## config.mk

```make
export PLATFORM = asap7
export DESIGN_NAME = rf_bank_responder
export DESIGN_NICKNAME = d
export VERILOG_FILES = /design/src/rtl/rf_bank_responder.sv
export SDC_FILE = /design/constraint.sdc
export NUM_CORES = 1
export LEC_CHECK = 0
export BUFFER_PORTS_ARGS = -buffer_cell BUFx2_ASAP7_75t_R
export CAP_MARGIN = 20
export CELL_PAD_IN_SITES_DETAIL_PLACEMENT = 1
export CELL_PAD_IN_SITES_GLOBAL_PLACEMENT = 1
export CORE_UTILIZATION = 55
export CORNER = TC
export CTS_BUF_LIST = BUFx8_ASAP7_75t_R
export DETAILED_ROUTE_END_ITERATION = 10
export PLACE_DENSITY_LB_ADDON = 0.1
export SLEW_MARGIN = 20
export SYNTH_ARGS = -nofsm -noshare
export SYNTH_HDL_FRONTEND = slang
export SYNTH_SLANG_ARGS = --single-unit
```

## constraint.sdc

```tcl
# times in ps, capacitances in fF
create_clock -name clk -period 830 [get_ports clk]
set_clock_uncertainty 10 [all_clocks]
set_input_delay 0 -clock clk [delete_from_list [all_inputs] [get_ports clk]]
set_output_delay 0 -clock clk [all_outputs]
set_load 3 [all_outputs]
```

## src/rtl/rf_bank_responder.sv

```systemverilog
// Register-file bank responder: queues tagged row reads, arbitrates the single array
// port between CDB writes (priority) and queued reads, and returns tagged row data.
module rf_bank_responder #(
    parameter int DATA_W     = 32,
    parameter int ROWS       = 8,
    parameter int FIFO_DEPTH = 4,
    parameter int STARVE_MAX = 3
) (
    input  logic                     clk,
    input  logic                     rst,
    input  logic                     req_vld,
    input  logic [$clog2(ROWS)-1:0]  req_row,
    input  logic [1:0]               req_ocid,
    input  logic                     req_opnd,
    input  logic                     wr_en,
    input  logic [$clog2(ROWS)-1:0]  wr_row,
    input  logic [DATA_W-1:0]        wr_data,
    output logic [DATA_W-1:0]        bk_data,
    output logic                     bk_vld,
    output logic [1:0]               bk_ocid,
    output logic                     bk_opnd,
    output logic                     bk_bz,
    output logic                     cdb_bz
);

    localparam int ROW_W = $clog2(ROWS);
    localparam int PTR_W = $clog2(FIFO_DEPTH);
    localparam int CNT_W = $clog2(FIFO_DEPTH + 1);
    localparam int SC_W  = $clog2(STARVE_MAX + 1);
    localparam int ENT_W = ROW_W + 3;

    // Request queue storage: {row, ocid, opnd}
    logic [ENT_W-1:0]  r_fifo [FIFO_DEPTH];
    logic [PTR_W-1:0]  r_wr_ptr;
    logic [PTR_W-1:0]  r_rd_ptr;
    logic [CNT_W-1:0]  r_count;
    logic              r_bk_bz;

    logic [DATA_W-1:0] r_mem [ROWS];

    logic [SC_W-1:0]   r_starve;
    logic              r_cdb_bz;

    logic [DATA_W-1:0] r_bk_data_p1;
    logic [1:0]        r_bk_ocid_p1;
    logic              r_bk_opnd_p1;
    logic              r_vld_p1;

    logic              w_push;
    logic              w_nonempty;
    logic              w_pop;
    logic              w_blocked;
    logic [CNT_W-1:0]  w_count_nxt;
    logic [ENT_W-1:0]  w_head;
    logic [ROW_W-1:0]  w_head_row;
    logic [1:0]        w_head_ocid;
    logic              w_head_opnd;
    logic [SC_W-1:0]   w_starve_inc;

    // bk_bz is the registered full flag, so a full queue rejects even when a pop coincides.
    assign w_push       = req_vld && !r_bk_bz;
    assign w_nonempty   = (r_count != '0);
    assign w_pop        = !wr_en && w_nonempty;
    assign w_blocked    = wr_en && w_nonempty;
    assign w_head       = r_fifo[r_rd_ptr];
    assign w_head_row   = w_head[ENT_W-1 -: ROW_W];
    assign w_head_ocid  = w_head[2:1];
    assign w_head_opnd  = w_head[0];
    assign w_starve_inc = r_starve + SC_W'(1);

    always_comb begin
        w_count_nxt = r_count;
        if (w_push && !w_pop) begin
            w_count_nxt = r_count + CNT_W'(1);
        end else if (!w_push && w_pop) begin
            w_count_nxt = r_count - CNT_W'(1);
        end
    end

    always_ff @(posedge clk) begin
        if (w_push) begin
            r_fifo[r_wr_ptr] <= {req_row, req_ocid, req_opnd};
        end
    end

    // Stage p0 -> p1: array port arbitration, queue bookkeeping, registered return
    always_ff @(posedge clk) begin
        if (rst) begin
            r_wr_ptr     <= '0;
            r_rd_ptr     <= '0;
            r_count      <= '0;
            r_bk_bz      <= 1'b0;
            r_starve     <= '0;
            r_cdb_bz     <= 1'b0;
            r_vld_p1     <= 1'b0;
            r_bk_data_p1 <= '0;
            r_bk_ocid_p1 <= '0;
            r_bk_opnd_p1 <= 1'b0;
            for (int i = 0; i < ROWS; i++) begin
                r_mem[i] <= '0;
            end
        end else begin
            if (w_push) begin
                r_wr_ptr <= r_wr_ptr + PTR_W'(1);
            end
            if (w_pop) begin
                r_rd_ptr <= r_rd_ptr + PTR_W'(1);
            end
            r_count <= w_count_nxt;
            r_bk_bz <= (w_count_nxt == CNT_W'(FIFO_DEPTH));

            if (wr_en) begin
                r_mem[wr_row] <= wr_data;
            end

            r_vld_p1 <= w_pop;
            if (w_pop) begin
                r_bk_data_p1 <= r_mem[w_head_row];
                r_bk_ocid_p1 <= w_head_ocid;
                r_bk_opnd_p1 <= w_head_opnd;
            end

            if (w_blocked) begin
                if (w_starve_inc == SC_W'(STARVE_MAX)) begin
                    r_starve <= '0;
                    r_cdb_bz <= 1'b1;
                end else begin
                    r_starve <= w_starve_inc;
                    r_cdb_bz <= 1'b0;
                end
            end else begin
                r_starve <= '0;
                r_cdb_bz <= 1'b0;
            end
        end
    end

    assign bk_data = r_bk_data_p1;
    assign bk_vld  = r_vld_p1;
    assign bk_ocid = r_bk_ocid_p1;
    assign bk_opnd = r_bk_opnd_p1;
    assign bk_bz   = r_bk_bz;
    assign cdb_bz  = r_cdb_bz;

endmodule
```

==> metrics.md, run 1 <==
| Metric | Value |
|---|---|
| Largest cells by area after synthesis | `DFFHQNx1 43%, OA21x2 15%, OAI21x1 12%, AO21x1 7.3%, BUFx2 4.7%` |
| Post-CTS setup buffer count | `0` |
| Final net count | `1866` |
| WHS | `5.46 ps` |
| Top-Level Pins | `83` |
| Die width | `22.1 um` |
| Placed Instances | `1709` |
| Fin crit period | `551 ps` |
| Vias in the first global route | `15.3k` |
| Critical setup path kind | `flop to flop` |
| Gr usage total | `12.3%` |
| Ant. Diodes | `0` |
| Post-synth top area share | `43.0%` |
| DP HPWL | `2580 um` |
| Hold Path Origin | `wr_row[2]` |
| Yosys reg bits | `329` |
| Worst Path Max Fanout | `77` |
| Count of input and output buffers | `82` |
| Remaining antenna violation count | `0` |
| Die area | `490 um^2` |
| Post-synthesis sequential area ratio | `43.0%` |
| Worst-Skew Late Latency | `84 ps` |
| Placement Cell Area | `223 um^2` |
| Share of cells above drive strength 1 | `43.0%` |
| Worst-Margin Slew | `352 ps` |
| Internal power | `0.846 mW` |
| Status | `finished, violations left` |
| Switching Fraction | `27.8%` |
| P&R area growth vs syn | `12.4%` |
| Fin cells | `1993` |
| CP Cell Sequence | `INVx4 > AO211x2 > AND2x2 > BUFx6f > OA21x2 > OA211x2 > AOI221x1` |
| Net load switching power | `0.325 mW` |
| Drt pass-1 iters | `3` |
| Synth top cells by count | `329 x DFFHQNx1, 325 x OA21x2, 225 x OAI21x1` |
| Hold Vio Cnt, Final | `0` |
| Synth Flop Type | `DFFHQNx1` |
| Total grt overflow | `0` |
| Lkg Pwr | `246 nW` |
| Worst-path clk slew | `16 ps` |
| Synth Cell Area | `223 um^2` |
| Reg-to-reg slack, setup | `279 ps` |
| Routed vias | `15.9k` |
| GPL Wtd Cong | `0.539` |
| Fillcell total | `2812` |
| Period utilization | `66.4%` |
| Max-cap violations | `0` |
| CP max stage cell | `DFFHQNx1` |
| Max-slew violations | `20` |
| Register share of total power | `46.5%` |
| Cell Pwr Density | `4670 nW/um^2` |
| Clock power frac | `30.8%` |
| Clock Root Buffer | `BUFx8` |
| Max Fclk | `1810 MHz` |
| Failing checks | `slew limit` |
| H-tree Lvls | `2` |
| First-pass GRT wire length | `7820 um` |
| Arrival @ worst endpoint | `603 ps` |
| Most numerous cell in the Yosys netlist | `DFFHQNx1` |
| Final setup vio count | `0` |
| R2R cell count | `7` |
| DR WL/cell | `2.48 um` |
| Iter 0 DRT Violations | `256` |
| Leading area contributor after synthesis | `DFFHQNx1` |
| Core area | `401 um^2` |
| Slew Limit Headroom | `-10.1%` |
| Async SR Flop Fraction | `0%` |
| Drt via density | `8.00` |
| Clock buffer depth | `3` |
| Worst min path class | `input pin to flop` |
| Worst VDD drop | `0.00132 V` |
| WP data required | `882 ps` |
| Largest net degree at the start of global routing | `143` |
| Synth Warn # | `1` |
| Syn Area/Cell | `0.138 um^2` |
| Syn nets | `1665` |
| Design Power | `1.17 mW` |
| RR Endpoint | `bk_data[20]` |
| CP Launch Type | `flop` |
| Netlist cell types | `29` |
| WL final | `4950 um` |
| Row cnt | `74` |
| Min-Delay Endpoint | `r_mem[3][1]` |
| CTS tree | `done` |
| RSZ-0062 raised after global routing | `no` |
| Die Ht | `22.1 um` |
| CP Capture Type | `flop` |
| Sink Count | `329` |
| Max stage delay on crit path | `119 ps` |
| CTS Buf Count | `40` |
| Starting density of the core | `55.6%` |
| Finished Cell Area | `251 um^2` |
| TNS Setup | `0 ps` |
| Post-route DRC | `0` |
| Post-Synthesis Cells | `1620` |
| Comb pwr share | `22.8%` |
| Worst Hold Path Cells | `6` |
==> power groups by stage <==
stage	combinational (mW)	clock (mW)	sequential (mW)
2_1_floorplan	0.214	0	0.555
3_3_place_gp	0.242	0	0.558
3_5_place_dp	0.244	0	0.559
4_1_cts	0.263	0.364	0.544
5_1_grt	0.279	0.381	0.546
6_report	0.267	0.361	0.544
==> worst max-delay path: cells and delay by family, from the launching register on <==
kind | cells | cell delay, ps
simple gates | 1 | 72
buf+inv | 2 | 90
flops | 1 | 119
compound gates | 4 | 179
==> sequential cells by signal, indices dropped and copies added, names as in the netlist, named ones only <==
register / cells
r_wr_ptr: 2
bk_bz: 1
r_mem: 256
bk_data: 32
r_count: 3
cdb_bz: 1
bk_opnd: 1
r_rd_ptr: 2
bk_vld: 1
r_fifo: 24
bk_ocid: 2
r_starve: 2
==> how the worst max path moves through the flow <==
| stage | to | slack, ps | cells past startpoint |
|---|---|---|---|
| after floorplan | bk_data[29] | 514 | 10 |
| after global routing | bk_data[24] | 270 | 7 |
| after global placement | bk_data[13] | 335 | 7 |
| final | bk_data[20] | 279 | 7 |
| after detailed placement | bk_data[19] | 327 | 7 |
| after CTS | bk_data[16] | 320 | 7 |
==> placed cells by master (no fill, tap or decap), types with 8 or more instances in the layout <==
cell,netlist,layout
AND2x2,15,15
AO21x1,185,185
AOI221x1,30,30
BUFx16f,0,8
BUFx2,143,290
BUFx3,15,14
BUFx8,0,48
DFFHQNx1,329,329
INVx1,91,108
NAND2x1,11,11
NOR2x1,30,30
OA211x2,40,40
OA21x2,325,325
OA22x2,30,30
OAI21x1,225,225
OR3x1,104,104
==> metal layers <==
layer  wire [um]  vias up  GRT usage [%]  part of all wire [%]
M1             -     6170              -                     -
M5           125        0           2.75                   2.5
M6             0        0              0                     0
M7             0        -              0                     0
M2          1960     9031           28.1                    40
M4           324      117           2.14                   6.5
M3          2540      619           26.6                    51
==> kinds of logic after synthesis <==
kind of cell / synth area share (%)
AO/OA/AOI/OAI: 42.4
XOR/XNOR: 0.216
buffers and inverters: 7.33
flip-flops: 43.0
AND/OR/NAND/NOR: 7.10
==> per-stage QoR <==
| stage | setup slack (ps) | util (%) |
|---|---|---|
| 4_1_cts | 320 | 61.7 |
| 2_1_floorplan | 514 | - |
| 6_report | 279 | 62.5 |
| 5_1_grt | 270 | 62.5 |
| 3_5_place_dp | 327 | 55.7 |
| 3_3_place_gp | 335 | 55.7 |
==> repair_timing <==
action                    CTS  global route
gates resized for setup     0             0
hold endpoints to repair  300            13
hold buffers              206             3
==> area by class of cell <==
cell class / instances / area [um^2] / share of cell area (%)
tap: 148 / 4.32 / 1.72
inverter: 92 / 4.07 / 1.62
timing repair buffer: 320 / 26.5 / 10.6
clock buffer: 47 / 8.22 / 3.28
sequential: 329 / 95.9 / 38.3
multi-input combinational: 1038 / 111 / 44.2
clock inverter: 19 / 0.904 / 0.360
Power figures use the tool's default switching activity.
==> run 2, diff against run 1 <==
--- a/config.mk
+++ b/config.mk
@@ -9,7 +9,7 @@
 export CAP_MARGIN = 20
 export CELL_PAD_IN_SITES_DETAIL_PLACEMENT = 1
 export CELL_PAD_IN_SITES_GLOBAL_PLACEMENT = 1
-export CORE_UTILIZATION = 55
+export CORE_UTILIZATION = 51
 export CORNER = TC
 export CTS_BUF_LIST = BUFx8_ASAP7_75t_R
 export DETAILED_ROUTE_END_ITERATION = 10
==> constraint.sdc (replaced) <==
# times in ps, capacitances in fF
create_clock -name clk -period 550 [get_ports clk]
set_clock_uncertainty 10 [all_clocks]
set_input_delay 0 -clock clk [delete_from_list [all_inputs] [get_ports clk]]
set_output_delay 0 -clock clk [all_outputs]
set_load 3 [all_outputs]
==> metrics.md, run 2 (synthesis results as in run 1) <==
| Metric | Value |
|---|---|
| Status | `finished, violations left` |
| Failing checks | `hold timing` |
| Routed vias | `16.0k` |
| Cell Pwr Density | `7260 nW/um^2` |
| DR WL/cell | `2.53 um` |
| Final worst slack | `79.0 ps` |
| Worst-Margin Slew | `303 ps` |
| Final net count | `1860` |
| Fin crit period | `471 ps` |
| Die Ht | `22.9 um` |
| R2R cell count | `7` |
| CTS Buf Count | `41` |
| Most common cell after layout, fill and taps aside | `DFFHQNx1` |
| Switching Fraction | `27.6%` |
| Die area | `525 um^2` |
| CP Capture Type | `flop` |
| Post-route DRC | `0` |
| Clock Root Buffer | `BUFx8` |
| Worst-Skew Late Latency | `85 ps` |
| H-tree Lvls | `2` |
| WP buf/inv | `2` |
| Placed Instances | `1718` |
| Hold Vio Cnt, Final | `1` |
| DP Worst Slack | `109 ps` |
| Worst-path clk slew | `15 ps` |
| CTS tree | `done` |
| Register share of total power | `45.3%` |
| Net load switching power | `0.499 mW` |
| Worst Path Max Fanout | `128` |
| CP Launch Type | `flop` |
| Ant. Diodes | `0` |
| RSZ-0062 raised after global routing | `no` |
| Clock buffer depth | `3` |
| Core area | `433 um^2` |
| Lkg Pwr | `241 nW` |
| Total grt overflow | `0` |
| Worst VDD drop | `0.00266 V` |
| CP Cell Sequence | `INVx4 > AOI211x1 > BUFx6f > OR3x1 > AO21x1 > OA211x2 > AOI221x1` |
| Gr usage total | `11.6%` |
| Max-slew violations | `0` |
| Fin cells | `1999` |
| DP HPWL | `2630 um` |
| Period utilization | `85.6%` |
| Sink Count | `329` |
| Arrival @ worst endpoint | `524 ps` |
| Comb pwr share | `22.3%` |
| Min-Delay Endpoint | `r_mem[2][2]` |
| P&R area growth vs syn | `11.8%` |
| First-pass GRT wire length | `8020 um` |
| GPL Wtd Cong | `0.544` |
| Reg-to-reg slack, setup | `79 ps` |
| Slew Limit Headroom | `5.18%` |
| Starting density of the core | `51.5%` |
| Largest reg by FF count | `r_mem` |
| Row cnt | `77` |
| Top-Level Pins | `83` |
| Largest net degree at the start of global routing | `129` |
| Most frequent cells in the layout | `329 x DFFHQNx1, 325 x OA21x2, 289 x BUFx2` |
| Vias in the first global route | `15.3k` |
| TNS Setup | `0 ps` |
| WHS | `-4.91 ps` |
| Post-CTS setup buffer count | `0` |
| Count of input and output buffers | `82` |
| Fin util | `57.6%` |
| Clock power frac | `32.4%` |
| RR Endpoint | `bk_data[12]` |
| Max Fclk | `2120 MHz` |
| Remaining antenna violation count | `0` |
| Share of cells above drive strength 1 | `42.9%` |
| WL final | `5060 um` |
| Hold Path Origin | `wr_row[2]` |
| Worst Hold Path Cells | `5` |
| WP data required | `603 ps` |
| Final setup vio count | `0` |
| Critical setup path kind | `flop to flop` |
| Drt via density | `7.99` |
| Worst min path class | `input pin to flop` |
| Drt pass-1 iters | `3` |
| CP max stage cell | `DFFHQNx1` |
| Iter 0 DRT Violations | `302` |
| Internal power | `1.31 mW` |
| Max-cap violations | `0` |
| Number of flip-flops under the largest register name | `256` |
| Max stage delay on crit path | `111 ps` |
| CP delay by family, top | `flip-flops` |
| Die width | `22.9 um` |
-- run 2: worst max-delay path by stage --
stage | startpoint | to | slack [ps] | cells after the start
after detailed placement | flop | bk_data[29] | 109 | 7
after global routing | flop | bk_data[24] | 82 | 7
after CTS | flop | bk_data[31] | 107 | 7
after floorplan | flop | bk_data[29] | 234 | 10
after global placement | flop | bk_data[29] | 121 | 7
final | flop | bk_data[12] | 79 | 7
-- run 2: worst register-to-register path, delay by kind of cell, from the launching register on --
kind / cells / stage delay, ps
DFF: 1 / 111
and+or+nand+nor: 1 / 120
AOI/OAI and AO/OA: 4 / 107
buffers and inverters: 2 / 101
-- run 2: per-layer routing --
metal | track usage [%] | up-vias | routed length [um]
M4 | 1.91 | 112 | 291
M1 | - | 6164 | -
M7 | 0 | - | 0
M5 | 2.50 | 0 | 124
M6 | 0 | 0 | 0
M3 | 25.1 | 582 | 2610
M2 | 26.6 | 9111 | 2030
-- run 2: timing repair --
item | in CTS | in global routing
gates resized for setup | 0 | 0
hold endpoints to repair | 300 | 0
hold buffers | 208 | 0
-- run 2: through the flow --
stage | area (um^2) | hold WS [ps] | power (mW)
floorplan | 223 | -1.80 | 1.16
global placement | 224 | 20.0 | 1.21
detailed placement | 224 | 20.4 | 1.22
CTS | 250 | 0.498 | 1.82
global route | 250 | 5.36 | 1.86
finish | 250 | -4.91 | 1.81
-- run 2: power by group through the flow --
| stage | combinational (mW) | clock [mW] | sequential (mW) |
|---|---|---|---|
| after global placement | 0.371 | 0 | 0.843 |
| after floorplan | 0.323 | 0 | 0.838 |
| after detailed placement | 0.374 | 0 | 0.843 |
| after CTS | 0.401 | 0.592 | 0.822 |
| after global routing | 0.421 | 0.617 | 0.823 |
| final | 0.404 | 0.587 | 0.821 |
-- run 2: layout make-up --
| type | count | area, um^2 |
|---|---|---|
| repair buffers | 313 | 24.0 |
| well taps | 154 | 4.49 |
| flip-flops and latches | 329 | 95.9 |
| fillers | 2988 | 184 |
| clock inverters | 20 | 0.919 |
| inverters | 92 | 4.07 |
| multi-input cells | 1038 | 111 |
| clock buffers | 53 | 9.27 |
==> run 3, diff against run 2 <==
--- a/config.mk
+++ b/config.mk
@@ -9,6 +9,7 @@
 export CAP_MARGIN = 20
 export CELL_PAD_IN_SITES_DETAIL_PLACEMENT = 1
 export CELL_PAD_IN_SITES_GLOBAL_PLACEMENT = 1
+export CORE_MARGIN = 2
 export CORE_UTILIZATION = 51
 export CORNER = TC
 export CTS_BUF_LIST = BUFx8_ASAP7_75t_R
==> metrics.md, run 3 (synthesis results as in run 1) <==
| Metric | Value |
|---|---|
| Status | `complete, no violations` |
| Fin util | `58.7%` |
| Multi-input logic area | `111 um^2` |
| Register share of total power | `45.3%` |
| Remaining antenna violation count | `0` |
| Design Power | `1.81 mW` |
| First-pass GRT wire length | `8210 um` |
| Max-slew violations | `0` |
| Cell Pwr Density | `7220 nW/um^2` |
| Clock power frac | `32.2%` |
| Number of flip-flops under the largest register name | `256` |
| Worst-Skew Late Latency | `84 ps` |
| Post-route DRC | `0` |
| H-tree Lvls | `2` |
| Drt via density | `8.08` |
| DP HPWL | `2800 um` |
| Max Fclk | `2340 MHz` |
| Iter 0 DRT Violations | `274` |
| Critical setup path kind | `flop to flop` |
| Most common cell after layout, fill and taps aside | `DFFHQNx1` |
| Sink Count | `329` |
| WP data required | `603 ps` |
| CTS tree | `done` |
| Die Ht | `24.9 um` |
| Net load switching power | `0.499 mW` |
| Total grt overflow | `0` |
| Placed Instances | `1721` |
| Largest net degree at the start of global routing | `129` |
| Vias in the first global route | `15.5k` |
| Clock Root Buffer | `BUFx8` |
| Most frequent cells in the layout | `329 x DFFHQNx1, 325 x OA21x2, 291 x BUFx2` |
| Drt pass-1 iters | `4` |
| Row cnt | `76` |
| Period utilization | `77.8%` |
| Hold Vio Cnt, Final | `0` |
| Ant. Diodes | `0` |
| Routed vias | `16.2k` |
| Post-CTS setup buffer count | `0` |
| CP Launch Type | `flop` |
| Gr usage total | `10.1%` |
| Fin cells | `2000` |
| Arrival @ worst endpoint | `481 ps` |
| Largest reg by FF count | `r_mem` |
| Slew Limit Headroom | `23.0%` |
| P&R area growth vs syn | `12.6%` |
| Worst-path clk slew | `15 ps` |
| WL final | `5290 um` |
| Count of input and output buffers | `82` |
| TNS Setup | `0 ps` |
| Worst min path class | `input pin to flop` |
| Fin crit period | `428 ps` |
| DR WL/cell | `2.64 um` |
| Die area | `621 um^2` |
| Starting density of the core | `52.2%` |
| Switching Fraction | `27.5%` |
| Die width | `24.9 um` |
| Hold Buf Count CTS | `209` |
| Core area | `428 um^2` |
| Lkg Pwr | `245 nW` |
| Worst-Margin Slew | `246 ps` |
| Internal power | `1.32 mW` |
| Clock buffer depth | `3` |
| CTS Buf Count | `41` |
| Worst VDD drop | `0.00286 V` |
| Comb pwr share | `22.5%` |
| WHS | `6.29 ps` |
| Worst Path Max Fanout | `57` |
| Final setup vio count | `0` |
| Max-cap violations | `0` |
| Top-Level Pins | `83` |
| GPL Wtd Cong | `0.543` |
| Fillcell total | `2968` |
| Sequential Area | `95.9 um^2` |
| CP Capture Type | `flop` |
| Final net count | `1870` |
| RSZ-0062 raised after global routing | `no` |
| Share of cells above drive strength 1 | `43.4%` |
## run 3: changes by cell type in the layout (fill, tap and decap cells not counted)
cell	delta
INVx1	-7
BUFx10	+2
BUFx2	+2
BUFx24	+2
BUFx3	+2
BUFx8	+2
BUFx6f	+1
INVx3	-1
## run 3: worst paths after layout
kind	start	endpoint	slack, ps	depth (start not counted)
setup reg to reg	flop	bk_data[10]	122	7
hold / removal	wr_row[0]	r_mem[4][0]	6	5
hold reg to reg	r_starve[1]	r_starve[0]	48	1
setup / recovery	flop	bk_data[10]	122	7
## run 3: final cells by class
| type | count | area share [%] |
|---|---|---|
| tap | 152 | 1.76 |
| inverter | 92 | 1.62 |
| timing repair buffer | 323 | 10.3 |
| clock inverter | 12 | 0.215 |
| multi-input combinational | 1038 | 44.1 |
| clock buffer | 54 | 3.76 |
| sequential | 329 | 38.2 |
## run 3: worst max-delay path, cell delays in order (launching register included)
cell	delay, ps
DFFHQNx1	92
INVx1	53
AO211x2	36
AND2x2	45
BUFx6f	52
OA21x2	42
OA211x2	32
AOI221x1	16
## run 3: per-stage QoR
step / worst slack, ps / area [um^2]
finish: 122 / 251
global route: 114 / 251
CTS: 133 / 250
detailed placement: 137 / 225
global placement: 143 / 225
floorplan: 234 / 223
## run 3: power by group through the flow
| stage | Clock [mW] | Sequential (mW) | Combinational [mW] |
|---|---|---|---|
| 2_1_floorplan | 0 | 0.838 | 0.323 |
| 3_3_place_gp | 0 | 0.843 | 0.373 |
| 3_5_place_dp | 0 | 0.844 | 0.376 |
| 4_1_cts | 0.590 | 0.822 | 0.404 |
| 5_1_grt | 0.616 | 0.824 | 0.426 |
| 6_report | 0.585 | 0.822 | 0.408 |
## run 3: per-layer routing
| layer | global-route usage (%) | up-vias | wire, um |
|---|---|---|---|
| M7 | 0 | - | 0 |
| M6 | 0 | 0 | 0 |
| M5 | 1.97 | 0 | 119 |
| M4 | 2.05 | 106 | 378 |
| M3 | 21.5 | 639 | 2680 |
| M2 | 23.2 | 9239 | 2110 |
| M1 | - | 6177 | - |
